## src/rtl/alu_frame_sequencer_if.sv

```systemverilog
// UART byte handshake between the frame sequencer and the UART pair.
// slave is the sequencer side, master is the UART side.
interface alu_frame_sequencer_if;
  logic [7:0] i_rx_data;
  logic       i_rx_valid;
  logic       i_tx_done;
  logic [7:0] o_tx_data;
  logic       o_tx_start;

  modport slave (
    input  i_rx_data,
    input  i_rx_valid,
    input  i_tx_done,
    output o_tx_data,
    output o_tx_start
  );

  modport master (
    output i_rx_data,
    output i_rx_valid,
    output i_tx_done,
    input  o_tx_data,
    input  o_tx_start
  );
endinterface

```

## src/rtl/alu_frame_sequencer.sv

```systemverilog
// Byte-stream front end for the ALU: 10-byte command frame in,
// 5-byte response frame (result MSB first, zero flag) out.
module alu_frame_sequencer #(
  parameter int BITS_SIZE      = 32,
  parameter int BITS_SHAMT     = 5,
  parameter int BITS_OP        = 6,
  parameter int TIMEOUT_CYCLES = 100000
) (
  input  logic                  i_clk,
  input  logic                  i_reset,
  alu_frame_sequencer_if.slave  uart,
  output logic [BITS_SIZE-1:0]  o_data_a,
  output logic [BITS_SIZE-1:0]  o_data_b,
  output logic [BITS_SHAMT-1:0] o_alu_shamt,
  output logic                  o_flag_shamt,
  output logic [BITS_OP-1:0]    o_op,
  input  logic [BITS_SIZE-1:0]  i_alu_result,
  input  logic                  i_alu_zero,
  output logic                  o_busy,
  output logic                  o_rx_overrun,
  output logic                  o_frame_error
);

  localparam logic [1:0] RECV    = 2'd0;
  localparam logic [1:0] EXEC    = 2'd1;
  localparam logic [1:0] SEND    = 2'd2;
  localparam logic [1:0] WAIT_TX = 2'd3;

  localparam int TW =
    (TIMEOUT_CYCLES > 2) ? $clog2(TIMEOUT_CYCLES) : 1;
  localparam logic [TW-1:0] TO_LAST =
    TW'((TIMEOUT_CYCLES > 0) ? TIMEOUT_CYCLES - 1 : 0);

  logic [1:0]           state;
  logic [3:0]           byte_cnt;
  logic [2:0]           tx_idx;
  logic [TW-1:0]        to_cnt;
  logic [BITS_SIZE-1:0] result_reg;
  logic                 zero_reg;
  logic [7:0]           rx;
  logic                 take;
  logic [7:0]           tx_byte;

  assign rx   = uart.i_rx_data;
  assign take = uart.i_rx_valid && (state == RECV);

  // Operand registers: each accepted byte lands in its frame slot.
  always_ff @(posedge i_clk) begin
    if (!i_reset) begin
      o_data_a     <= '0;
      o_data_b     <= '0;
      o_op         <= '0;
      o_flag_shamt <= 1'b0;
      o_alu_shamt  <= '0;
    end else if (take) begin
      case (byte_cnt)
        4'd0: o_data_a[31:24] <= rx;
        4'd1: o_data_a[23:16] <= rx;
        4'd2: o_data_a[15:8]  <= rx;
        4'd3: o_data_a[7:0]   <= rx;
        4'd4: o_data_b[31:24] <= rx;
        4'd5: o_data_b[23:16] <= rx;
        4'd6: o_data_b[15:8]  <= rx;
        4'd7: o_data_b[7:0]   <= rx;
        4'd8: begin
          o_op         <= rx[BITS_OP-1:0];
          o_flag_shamt <= rx[7];
        end
        4'd9: o_alu_shamt <= rx[BITS_SHAMT-1:0];
        default: ;
      endcase
    end
  end

  // Frame FSM: receive, one settle cycle, then byte-wise response.
  always_ff @(posedge i_clk) begin
    if (!i_reset) begin
      state         <= RECV;
      byte_cnt      <= '0;
      tx_idx        <= '0;
      to_cnt        <= '0;
      result_reg    <= '0;
      zero_reg      <= 1'b0;
      o_rx_overrun  <= 1'b0;
      o_frame_error <= 1'b0;
    end else begin
      o_frame_error <= 1'b0;
      if (uart.i_rx_valid && state != RECV)
        o_rx_overrun <= 1'b1;
      case (state)
        RECV: begin
          if (uart.i_rx_valid) begin
            to_cnt <= '0;
            if (byte_cnt == 4'd9) begin
              byte_cnt <= '0;
              state    <= EXEC;
            end else begin
              byte_cnt <= byte_cnt + 4'd1;
            end
          end else if (byte_cnt != 4'd0
                       && TIMEOUT_CYCLES != 0) begin
            if (to_cnt == TO_LAST) begin
              byte_cnt      <= '0;
              to_cnt        <= '0;
              o_frame_error <= 1'b1;
            end else begin
              to_cnt <= to_cnt + 1'b1;
            end
          end
        end
        EXEC: begin
          result_reg <= i_alu_result;
          zero_reg   <= i_alu_zero;
          tx_idx     <= '0;
          state      <= SEND;
        end
        SEND: state <= WAIT_TX;
        WAIT_TX: begin
          if (uart.i_tx_done) begin
            if (tx_idx == 3'd4) begin
              state <= RECV;
            end else begin
              tx_idx <= tx_idx + 3'd1;
              state  <= SEND;
            end
          end
        end
        default: state <= RECV;
      endcase
    end
  end

  // Response byte select: result MSB first, then zero flag.
  always_comb begin
    tx_byte = 8'h00;
    case (tx_idx)
      3'd0: tx_byte = result_reg[31:24];
      3'd1: tx_byte = result_reg[23:16];
      3'd2: tx_byte = result_reg[15:8];
      3'd3: tx_byte = result_reg[7:0];
      3'd4: tx_byte = {7'b0, zero_reg};
      default: tx_byte = 8'h00;
    endcase
  end

  assign uart.o_tx_data =
    (state == SEND || state == WAIT_TX) ? tx_byte : 8'h00;
  assign uart.o_tx_start = (state == SEND);
  assign o_busy = (state != RECV);

endmodule

```

## src/flat_wrapper.sv

```systemverilog
// flat-port wrapper written by rule: the top's interface ports become plain ports
module alu_frame_sequencer_flat 
#(
  parameter int BITS_SIZE      = 32,
  parameter int BITS_SHAMT     = 5,
  parameter int BITS_OP        = 6,
  parameter int TIMEOUT_CYCLES = 100000
)
  (i_clk, i_reset, o_data_a, o_data_b, o_alu_shamt, o_flag_shamt, o_op, i_alu_result, i_alu_zero, o_busy, o_rx_overrun, o_frame_error, uart_i_rx_data, uart_i_rx_valid, uart_i_tx_done, uart_o_tx_data, uart_o_tx_start);
  alu_frame_sequencer_if uart_i ();
  input  logic i_clk;
  input  logic i_reset;
  output logic [BITS_SIZE-1:0] o_data_a;
  output logic [BITS_SIZE-1:0] o_data_b;
  output logic [BITS_SHAMT-1:0] o_alu_shamt;
  output logic o_flag_shamt;
  output logic [BITS_OP-1:0] o_op;
  input  logic [BITS_SIZE-1:0] i_alu_result;
  input  logic i_alu_zero;
  output logic o_busy;
  output logic o_rx_overrun;
  output logic o_frame_error;
  input wire logic [$bits(uart_i.i_rx_data)-1:0] uart_i_rx_data;
  input wire logic [$bits(uart_i.i_rx_valid)-1:0] uart_i_rx_valid;
  input wire logic [$bits(uart_i.i_tx_done)-1:0] uart_i_tx_done;
  output wire logic [$bits(uart_i.o_tx_data)-1:0] uart_o_tx_data;
  output wire logic [$bits(uart_i.o_tx_start)-1:0] uart_o_tx_start;
  assign uart_i.i_rx_data = uart_i_rx_data;
  assign uart_i.i_rx_valid = uart_i_rx_valid;
  assign uart_i.i_tx_done = uart_i_tx_done;
  assign uart_o_tx_data = uart_i.o_tx_data;
  assign uart_o_tx_start = uart_i.o_tx_start;
  alu_frame_sequencer #(.BITS_SIZE(BITS_SIZE), .BITS_SHAMT(BITS_SHAMT), .BITS_OP(BITS_OP), .TIMEOUT_CYCLES(TIMEOUT_CYCLES)) u_core (.i_clk(i_clk), .i_reset(i_reset), .uart(uart_i), .o_data_a(o_data_a), .o_data_b(o_data_b), .o_alu_shamt(o_alu_shamt), .o_flag_shamt(o_flag_shamt), .o_op(o_op), .i_alu_result(i_alu_result), .i_alu_zero(i_alu_zero), .o_busy(o_busy), .o_rx_overrun(o_rx_overrun), .o_frame_error(o_frame_error));
endmodule
```

## config.mk

```make
export PLATFORM = asap7
export DESIGN_NAME = alu_frame_sequencer_flat
export DESIGN_NICKNAME = d
export VERILOG_FILES = /design/src/rtl/alu_frame_sequencer_if.sv /design/src/rtl/alu_frame_sequencer.sv /design/src/flat_wrapper.sv
export SDC_FILE = /design/constraint.sdc
export NUM_CORES = 1
export LEC_CHECK = 0
export BUFFER_PORTS_ARGS = -buffer_cell BUFx2_ASAP7_75t_R
export CAP_MARGIN = 20
export CORE_MARGIN = 2.5
export CORE_UTILIZATION = 62
export CORNER = TC
export CTS_BUF_LIST = BUFx8_ASAP7_75t_R
export CTS_CLUSTER_DIAMETER = 5
export DETAILED_ROUTE_END_ITERATION = 6
export PLACE_DENSITY = 0.95
export SYNTH_ARGS = -nofsm -noshare
export SYNTH_HDL_FRONTEND = slang
export SYNTH_SLANG_ARGS = --single-unit
```

## constraint.sdc

```tcl
# times in ps, capacitances in fF
create_clock -name i_clk -period 410 [get_ports i_clk]
set_input_delay 82 -clock i_clk [delete_from_list [all_inputs] [get_ports i_clk]]
set_output_delay 82 -clock i_clk [all_outputs]
set_load 5 [all_outputs]
```

==> flow_summary.json, run 1 <==
{
  "status": "complete, no violations",
  "switching_share_pct": 25.5,
  "synth_compound_area_share_pct": 22.5,
  "root_buffer": "BUFx8",
  "sequentialPowerShare_pct": 50.7,
  "synth.top_cell.area_share_pct": 45.3,
  "h-tree-depth": 4,
  "ys_ff_latch": 137,
  "crit_family": "flip-flops",
  "die_y_um": 16.9,
  "grt_pass1_vias": 6013,
  "max_freq_mhz": 2540,
  "cts_tree": "built",
  "layout_min_cycle_time_ps": 394,
  "yosysWarningCount": 1,
  "wl_per_cell_um": 2.34,
  "holdPathEnd": "u_core.result_reg[4]",
  "die_w_um": 16.9,
  "rrSetupSlack_ps": 98,
  "synthToLayoutAreaGrowth_pct": 15.2,
  "seq_area_frac_synth_pct": 45.3,
  "grt_max_degree": 81,
  "cts_inserted_buffers": 17,
  "initial_core_util_pct": 64.0,
  "ys_types": 38,
  "final_common_cell": "DFFHQNx1",
  "holdPathStages": 2,
  "routed_wl_mm": 2.04,
  "tightest_slew_ps": 166,
  "p_leak_nw": 100,
  "setup_viol": 0,
  "globalRoutem3Util_pct": 16.4,
  "seqCellArea_um2": 40.0,
  "grt_busiest_layer": "M2",
  "grt_pass1_wl_mm": 3.12,
  "ys_top_cells_by_area": "DFFHQNx1 (45%), OA211x2 (15%), NAND2x1 (12%), INVx1 (4.6%), BUFx2 (2.7%)",
  "track_usage_pct": 8.52,
  "timing.critical_path.buf_inv": 2,
  "portBuffers": 132,
  "drc": 0,
  "cts.sinks": 137,
  "cp-start-kind": "register",
  "synthesis.nets": 709,
  "ant_nets": 0,
  "min_from": "i_alu_result[4]",
  "fp.dieArea_um2": 287,
  "diodes": 0,
  "power_mw": 0.810,
  "max_stage_delay_ps": 76,
  "drt_pre_antenna_iters": 4,
  "overflow": 0,
  "cp-end-kind": "output port",
  "first_iter_violations": 177,
  "maxSlewViolCount": 0,
  "drv_cap": 0,
  "dr_total_vias": 6499,
  "cts_setup_buffers": 0,
  "syn-mean-instance-area_um2": 0.133,
  "dp_hpwl_mm": 1.48,
  "synth_area_leader_cell": "DFFHQNx1",
  "critPathRequiredTime_ps": 328,
  "fin_crit_sh_pct": 96.1,
  "cp_data_arrival_time_ps": 312,
  "grt_use_m4_pct": 6.26,
  "p_comb_share_pct": 7.9,
  "layout.nets": 816,
  "crit_slowest_cell": "DFFHQNx2",
  "vias_per_cell": 7.47,
  "internal_power_mw": 0.603,
  "reg2reg_from": "u_core.byte_cnt[0]",
  "ctsHoldBuffers": 0,
  "clock_latency_ps": 63,
  "yosys.area_share.simple_pct": 21.5,
  "p_clk_share_pct": 41.4,
  "multiInputGateArea_um2": 40.0,
  "fin_worst_skew_ps": 4.29,
  "m2_usage_pct": 16.6,
  "hold_violations": 0,
  "layout_common_cells": "DFFHQNx1 (135), BUFx2 (132), NAND2x1 (116)",
  "p_per_area_mw_per_mm2": 7960,
  "rsz0062_at_grt": "false",
  "synthCells": 664,
  "worstSetupPathType": "reg2out",
  "fillerInstances": 607,
  "drive_gt1_share_pct": 42.7,
  "core_um2": 138,
  "synth_xor_area_share_pct": 1.30,
  "synth_adder_area_share_pct": 0,
  "setup_tns_ps": 0,
  "maxSlewHeadroom_pct": 48.3,
  "cts_resized": 1,
  "min_path_type": "in2reg",
  "place_congestion": 0.556,
  "reg2reg_depth": 4,
  "synth_comb_area_leader": "compound AO/OA/AOI/OAI gates",
  "io_pins": 133,
  "clockBufferDepth": 2,
  "netlist_area_um2": 88.3,
  "ir_drop_mv": 4.07,
  "clk_pin_slew_ps": 16,
  "switching_power_mw": 0.206,
  "r2r_end": "u_core.o_data_b[12]",
  "crit_chain": "INVx1 -> NAND2x1 -> OA22x2 -> OA222x2 -> NOR2x1 -> BUFx2",
  "fp-row-count": 43,
  "cp_max_fo": 8
}
-- power groups by stage --
stage                     registers (mW)  logic (mW)  clock network, mW
final                              0.411      0.0640              0.335
after global routing               0.410      0.0668              0.349
after CTS                          0.411      0.0641              0.337
after detailed placement           0.424      0.0637                  0
after global placement             0.424      0.0627                  0
after floorplan                    0.423      0.0491                  0
-- worst reg2reg max path: stages (launching register included) --
cell and delay (ps):
DFFHQNx1 93, INVx1 41, OR5x1 101, NAND2x1 33, OA211x2 31
-- metrics by stage --
| stage | hold slack [ps] | util (%) | cells | setup WS (ps) | area (um^2) |
|---|---|---|---|---|---|
| after floorplan | 67.2 | - | 664 | 104 | 88.3 |
| after global placement | 69.9 | 70.1 | 838 | 79.2 | 96.7 |
| after detailed placement | 69.8 | 70.1 | 838 | 69.1 | 96.7 |
| after CTS | 49.1 | 73.7 | 870 | 2.83 | 102 |
| after global routing | 46.8 | 73.7 | 870 | 6.29 | 102 |
| final | 50.6 | 73.7 | 870 | 15.8 | 102 |
-- cells in the mapped netlist --
master    count
DFFHQNx1    137
NAND2x1     117
OA211x2     111
INVx1        92
BUFx2        33
AO21x1       27
NOR2x1       16
OR3x1        15
AND3x1       13
BUFx3        11
AND2x2        9
OR4x1         9
OA21x2        7
OA222x2       7
OA22x2        7
BUFx6f        6
OR5x1         5
AND4x1        4
AOI21x1       4
OAI21x1       4
XOR2x2        4
AND5x1        3
OR2x2         3
AND2x4        2
AND4x2        2
NAND2x2       2
OR4x2         2
XNOR2x1       2
AND3x4        1
AO21x2        1
AO22x1        1
AO32x1        1
AO33x2        1
INVx6         1
NOR3x1        1
OAI22x1       1
OR5x2         1
XNOR2x2       1
-- cells by family (layout without fill, tap and decap cells) --
family,count (synthesis),count (layout)
simple gates,205,205
compound gates,172,172
buf+inv,143,263
flops,137,137
xor+xnor,7,7
-- routing by layer --
metal | vias to the layer above | routed length, um | part of all wire (%)
M4 | 83 | 342 | 17
M1 | 2479 | - | -
M6 | 0 | 0 | 0
M5 | 0 | 83 | 4.1
M3 | 515 | 962 | 47
M2 | 3422 | 651 | 32
M7 | - | 0 | 0
-- area by class of cell --
cell class / count / share of cell area, %
Multi-Input combinational cell: 384 / 39.3
Tap cell: 86 / 2.47
Clock buffer: 19 / 3.27
Clock inverter: 13 / 1.53
Timing Repair Buffer: 138 / 9.98
Sequential cell: 137 / 39.3
Inverter: 93 / 4.09
-- worst max path at each step --
stage,cells past startpoint,startpoint,slack (ps),end
final,6,u_core.tx_idx[1],16,uart_o_tx_data[4]
after global routing,6,u_core.tx_idx[1],6,uart_o_tx_data[4]
after CTS,6,u_core.tx_idx[1],3,uart_o_tx_data[4]
after detailed placement,6,u_core.tx_idx[0],69,uart_o_tx_data[4]
after global placement,6,u_core.tx_idx[0],79,uart_o_tx_data[6]
after floorplan,5,u_core.tx_idx[0],104,uart_o_tx_data[6]
Note: power is estimated with default switching activity, not from simulation.
==> run 2: changes to the inputs <==
--- a/config.mk
+++ b/config.mk
@@ -5,6 +5,7 @@
 export SDC_FILE = /design/constraint.sdc
 export NUM_CORES = 1
 export LEC_CHECK = 0
+export ABC_AREA = 1
 export BUFFER_PORTS_ARGS = -buffer_cell BUFx2_ASAP7_75t_R
 export CAP_MARGIN = 20
 export CORE_MARGIN = 2.5
==> run 2 against run 1 <==
Against the previous run:
- power up 13%
- combinational power rose to 2.6 times the previous value
- worst hold slack barely moved
- final area up 8.6%
==> flow_summary.json, run 2 <==
{
  "grt_pass1_vias": 6387,
  "layout.nets": 944,
  "crit_top_cell": "OA21x2",
  "cp-start-kind": "register",
  "post-synth-top-count-cell": "DFFHQNx1",
  "die_y_um": 17.5,
  "min_path_type": "in2reg",
  "cp-end-kind": "output port",
  "switching_share_pct": 29.6,
  "seq_area_frac_synth_pct": 40.9,
  "place_ws_ps": 77.3,
  "dp_hpwl_mm": 1.57,
  "cts_tree": "built",
  "ys_types": 32,
  "cp_max_fo": 9,
  "status": "complete, no violations",
  "syn-mean-instance-area_um2": 0.123,
  "timing.critical_path.buf_inv": 2,
  "grt_max_degree": 67,
  "grt_pass1_wl_mm": 3.27,
  "fin_ws_ps": 14.0,
  "yosysWarningCount": 1,
  "track_usage_pct": 8.28,
  "max_stage_delay_ps": 70,
  "root_buffer": "BUFx8",
  "tightest_slew_ps": 172,
  "vias_per_cell": 7.24,
  "crit_chain": "INVx1 -> OR3x1 -> OA21x2 -> OA21x2 -> AOI21x1 -> BUFx2",
  "setup_tns_ps": 0,
  "synthesis.nets": 838,
  "die_w_um": 17.5,
  "synthCells": 793,
  "clock_latency_ps": 63,
  "fp.dieArea_um2": 308,
  "clk_pin_slew_ps": 17,
  "cts_inserted_buffers": 17,
  "rsz0062_at_grt": "false",
  "core_um2": 152,
  "initial_core_util_pct": 64.4,
  "synthToLayoutAreaGrowth_pct": 13.1,
  "layout_min_cycle_time_ps": 396,
  "place_congestion": 0.591,
  "drc": 0,
  "portBuffers": 132,
  "critPathRequiredTime_ps": 328,
  "drv_cap": 0,
  "cts_setup_buffers": 0,
  "ant_nets": 0,
  "cts_resized": 0,
  "synth-main-ff-cell": "DFFHQNx1",
  "wl_per_cell_um": 2.13,
  "crit_family": "compound AO/OA/AOI/OAI gates",
  "final_common_cell": "INVx1",
  "final_core_util_pct": 72.8,
  "fillerInstances": 663,
  "synth_area_leader_cell": "DFFHQNx1",
  "p_clk_share_pct": 34.6,
  "sequentialPowerShare_pct": 47.4,
  "setup_viol": 0,
  "cts.sinks": 137,
  "rrSetupSlack_ps": 69,
  "p_per_area_mw_per_mm2": 8280,
  "max_freq_mhz": 2530,
  "drt_pre_antenna_iters": 4,
  "ir_drop_mv": 3.26,
  "p_comb_share_pct": 18.0,
  "yosys-top-cells-count": "DFFHQNx1 (137), INVx1 (135), AO21x1 (74), AND3x1 (72), NAND2x1 (61)",
  "crit_slowest_cell": "DFFHQNx1",
  "layout_common_cells": "INVx1 (138), DFFHQNx1 (137), BUFx2 (132)",
  "maxSlewViolCount": 0,
  "ctsHoldBuffers": 0,
  "overflow": 0,
  "diodes": 0,
  "io_pins": 133,
  "fin_crit_sh_pct": 96.6,
  "internal_power_mw": 0.643,
  "drive_gt1_share_pct": 26.8,
  "first_iter_violations": 261,
  "hold_violations": 0,
  "synthArstFlopShare_pct": 0,
  "clockBufferDepth": 2,
  "fp-row-count": 45,
  "synth.top_cell.area_share_pct": 40.9,
  "h-tree-depth": 4,
  "worstSetupPathType": "reg2out",
  "switching_power_mw": 0.270,
  "power_mw": 0.914,
  "whs_ps": 50.6,
  "p_leak_nw": 102,
  "maxSlewHeadroom_pct": 46.1,
  "ys_top_cells_by_area": "DFFHQNx1 (41%), AO21x1 (6.6%), AND3x1 (6.5%), INVx1 (6.1%), NAND2x1 (5.5%)",
  "dr_total_vias": 7254,
  "netlist_area_um2": 97.6,
  "fin_worst_skew_ps": 4.29,
  "cp_data_arrival_time_ps": 314,
  "ys_ff_latch": 137,
  "routed_wl_mm": 2.13
}
==> run 2: cell types whose count changed after synthesis, sizes merged, moves of 15 or more <==
cell	before	now
AOI211	0	15
NOR2	16	55
AND3	14	73
OA211	111	33
INV	93	138
AO21	28	74
NAND2	119	69
OR4	11	48
==> run 2: path summary, 6_finish.rpt <==
kind	startpoint	endpoint	depth (start not counted)
setup / recovery	u_core.tx_idx[2]	uart_o_tx_data[0]	6
hold / removal	i_alu_result[21]	u_core.result_reg[21]	2
setup reg to reg	u_core.byte_cnt[2]	u_core.o_data_a[5]	5
hold reg to reg	u_core.to_cnt[1]	u_core.to_cnt[1]	1
==> run 2: layer usage <==
metal  wire, um  share of wire, %  GRT usage, %  vias to the layer above
M4          269                13          2.87                      118
M3         1010                47          15.7                      528
M6            0                 0             0                        0
M7            0                 0             0                        -
M2          720                34          18.1                     3753
M1            -                 -             -                     2853
M5          136               6.4          3.81                        2
==> run 2: area by class of cell <==
class / instances / area [um^2] / share of cell area [%]
clock buffers: 18 / 3.15 / 2.85
flip-flops and latches: 137 / 39.9 / 36.2
clock inverters: 14 / 1.02 / 0.925
inverters: 138 / 6.11 / 5.53
repair buffers: 141 / 10.5 / 9.48
multi-input cells: 464 / 47.0 / 42.6
well taps: 90 / 2.62 / 2.38
==> run 2: per-stage QoR <==
stage / cells / instance area (um^2)
6_report: 1002 / 110
3_5_place_dp: 970 / 106
2_1_floorplan: 793 / 97.6
3_3_place_gp: 970 / 106
5_1_grt: 1002 / 110
4_1_cts: 1002 / 110
==> run 2: kinds of logic (layout without fill, tap and decap cells) <==
group	Yosys count	in the layout	synth area share (%)
XOR/XNOR	3	3	0.508
buffers and inverters	192	311	10.9
flip-flops	137	137	40.9
AND/OR/NAND/NOR	281	281	27.4
AO/OA/AOI/OAI	180	180	20.3
==> run 2: power by group through the flow <==
stage	clock network, mW	logic, mW	registers, mW
finish	0.316	0.164	0.433
global route	0.330	0.171	0.434
CTS	0.317	0.164	0.434
detailed placement	0	0.163	0.447
global placement	0	0.162	0.446
floorplan	0	0.136	0.446
==> run 3: changes to the inputs <==
--- a/config.mk
+++ b/config.mk
@@ -14,7 +14,8 @@
 export CTS_BUF_LIST = BUFx8_ASAP7_75t_R
 export CTS_CLUSTER_DIAMETER = 5
 export DETAILED_ROUTE_END_ITERATION = 6
-export PLACE_DENSITY = 0.95
+export HOLD_SLACK_MARGIN = 2.0
+export PLACE_DENSITY = 0.91
 export SYNTH_ARGS = -nofsm -noshare
 export SYNTH_HDL_FRONTEND = slang
 export SYNTH_SLANG_ARGS = --single-unit
==> run 3 against run 2 <==
Against the previous run:
- clock power shrank 2%
- first-iteration DRC count fell by 18%
- utilization is 0.087 points higher
- die area stayed put
- largest power group unchanged
- routed wire length grew 1.7%
- critical path depth shrank 1
- critical path type unchanged
- sequential share of layout area is essentially flat
- cell count unchanged
- via count decreased by 0.81%
- setup slack improved by 5.6 ps
- final area grew 0.12%
- non-clock buffer count increased by 1
- critical endpoint unchanged
==> flow_summary.json, run 3 (synthesized netlist as in run 2, its figures left out) <==
{
  "dp_hpwl_mm": 1.58,
  "maxSlewViolCount": 0,
  "layout_min_cycle_time_ps": 390,
  "portBuffers": 132,
  "cts.sinks": 137,
  "drc": 0,
  "hold_violations": 0,
  "first_iter_violations": 214,
  "fin_crit_sh_pct": 95.2,
  "grt_pass1_vias": 6619,
  "diodes": 0,
  "crit_start": "u_core.tx_idx[0]",
  "crit_family": "flip-flops",
  "cts_inserted_buffers": 17,
  "critPathRequiredTime_ps": 328,
  "maxSlewHeadroom_pct": 46.3,
  "final_common_cell": "INVx1",
  "status": "complete, no violations",
  "grt_pass1_wl_mm": 3.36,
  "fin_worst_skew_ps": 3.91,
  "cp-start-kind": "register",
  "max_freq_mhz": 2560,
  "routed_wl_mm": 2.17,
  "dr_total_vias": 7195,
  "reg2reg_from": "u_core.state[1]",
  "timing.critical_path.buf_inv": 2,
  "cp_data_arrival_time_ps": 308,
  "wl_per_cell_um": 2.17,
  "drt_pre_antenna_iters": 4,
  "drv_cap": 0,
  "fillerInstances": 760,
  "io_pins": 133,
  "cts_resized": 0,
  "min_path_type": "in2reg",
  "grt_max_degree": 67,
  "ir_drop_mv": 3.17,
  "holdPathStages": 2,
  "overflow": 0,
  "cp-end-kind": "output port",
  "initial_core_util_pct": 64.4,
  "track_usage_pct": 8.48,
  "clk_pin_slew_ps": 16,
  "p_leak_nw": 102,
  "vias_per_cell": 7.18,
  "crit_slowest_cell": "DFFHQNx1",
  "rsz0062_at_grt": "false",
  "fp-row-count": 45,
  "synthToLayoutAreaGrowth_pct": 13.2,
  "max_stage_delay_ps": 71,
  "layout.nets": 945,
  "clockBufferDepth": 2,
  "cts_setup_buffers": 0,
  "reg2reg_depth": 4,
  "core_um2": 152,
  "multiInputGateArea_um2": 47.1,
  "p_per_area_mw_per_mm2": 8230,
  "layout_common_cells": "INVx1 (140), DFFHQNx1 (137), BUFx2 (132)",
  "power_mw": 0.909,
  "cp_max_fo": 8,
  "die_y_um": 17.5,
  "setup_tns_ps": 0,
  "cts_tree": "built",
  "crit_chain": "INVx1 -> OR3x1 -> OA21x2 -> AOI21x1 -> BUFx2",
  "rrSetupSlack_ps": 93,
  "ctsHoldBuffers": 0,
  "r2r_end": "u_core.o_data_a[1]",
  "fp.dieArea_um2": 308,
  "ant_nets": 0,
  "die_w_um": 17.5,
  "root_buffer": "BUFx8",
  "h-tree-depth": 4,
  "worstSetupPathType": "reg2out",
  "tightest_slew_ps": 172,
  "holdPathEnd": "u_core.result_reg[29]",
  "place_congestion": 0.561,
  "setup_viol": 0,
  "clock_latency_ps": 62,
  "min_from": "i_alu_result[29]",
  "drive_gt1_share_pct": 26.6,
  "seqCellArea_um2": 39.9
}
run 3: changes by cell type in the layout (fill, tap and decap cells not counted):
| cell | before | now |
|---|---|---|
| INVx5 | 3 | 0 |
| BUFx3 | 8 | 7 |
| INVx3 | 4 | 1 |
| INVx1 | 138 | 140 |
| BUFx8 | 18 | 19 |
| OR3x2 | 0 | 1 |
| INVx6 | 0 | 1 |
| INVx2 | 4 | 5 |
| BUFx6f | 1 | 3 |
| OR3x1 | 17 | 16 |
run 3: area by class of cell:
type / instances / share of cell area [%]
Clock buffer: 19 / 3.01
Multi-Input combinational cell: 464 / 42.6
Sequential cell: 137 / 36.2
Timing Repair Buffer: 142 / 9.66
Tap cell: 90 / 2.37
Inverter: 138 / 5.53
Clock inverter: 12 / 0.686
run 3: power breakdown:
part           switching (mW)  leakage [nW]  internal, mW
combinational           0.107          66.7        0.0588
sequential            0.00865          30.1         0.425
clock                   0.145          5.25         0.165
run 3: metal layers:
metal | global-route usage, % | vias up | routed length, um
M1 | - | 2854 | -
M2 | 18.8 | 3715 | 753
M3 | 16.4 | 521 | 1010
M4 | 3.78 | 101 | 312
M5 | 2.31 | 4 | 94
M6 | 0 | 0 | 0
M7 | 0 | - | 0
run 3: stage by stage:
stage          area [um^2]  hold slack (ps)  setup WS (ps)  std cells  utilization, %
6_report               111             52.2           19.5       1002            72.9
5_1_grt                111             47.6           5.51       1002            72.9
3_5_place_dp           106             54.6           80.1        971            70.2
2_1_floorplan         97.6             52.3            113        793               -
3_3_place_gp           106             53.8           83.1        971            70.2
4_1_cts                110             50.5           11.8       1002            72.9
run 3: worst max-delay path by stage:
stage                          endpoint  cells after the start  slack, ps
detailed placement   u_core.o_data_a[9]                      6         80
CTS                   uart_o_tx_data[0]                      6         12
finish                uart_o_tx_data[0]                      5         20
floorplan             uart_o_tx_data[0]                      6        113
global route          uart_o_tx_data[0]                      5          6
global placement    u_core.o_data_b[13]                      6         83
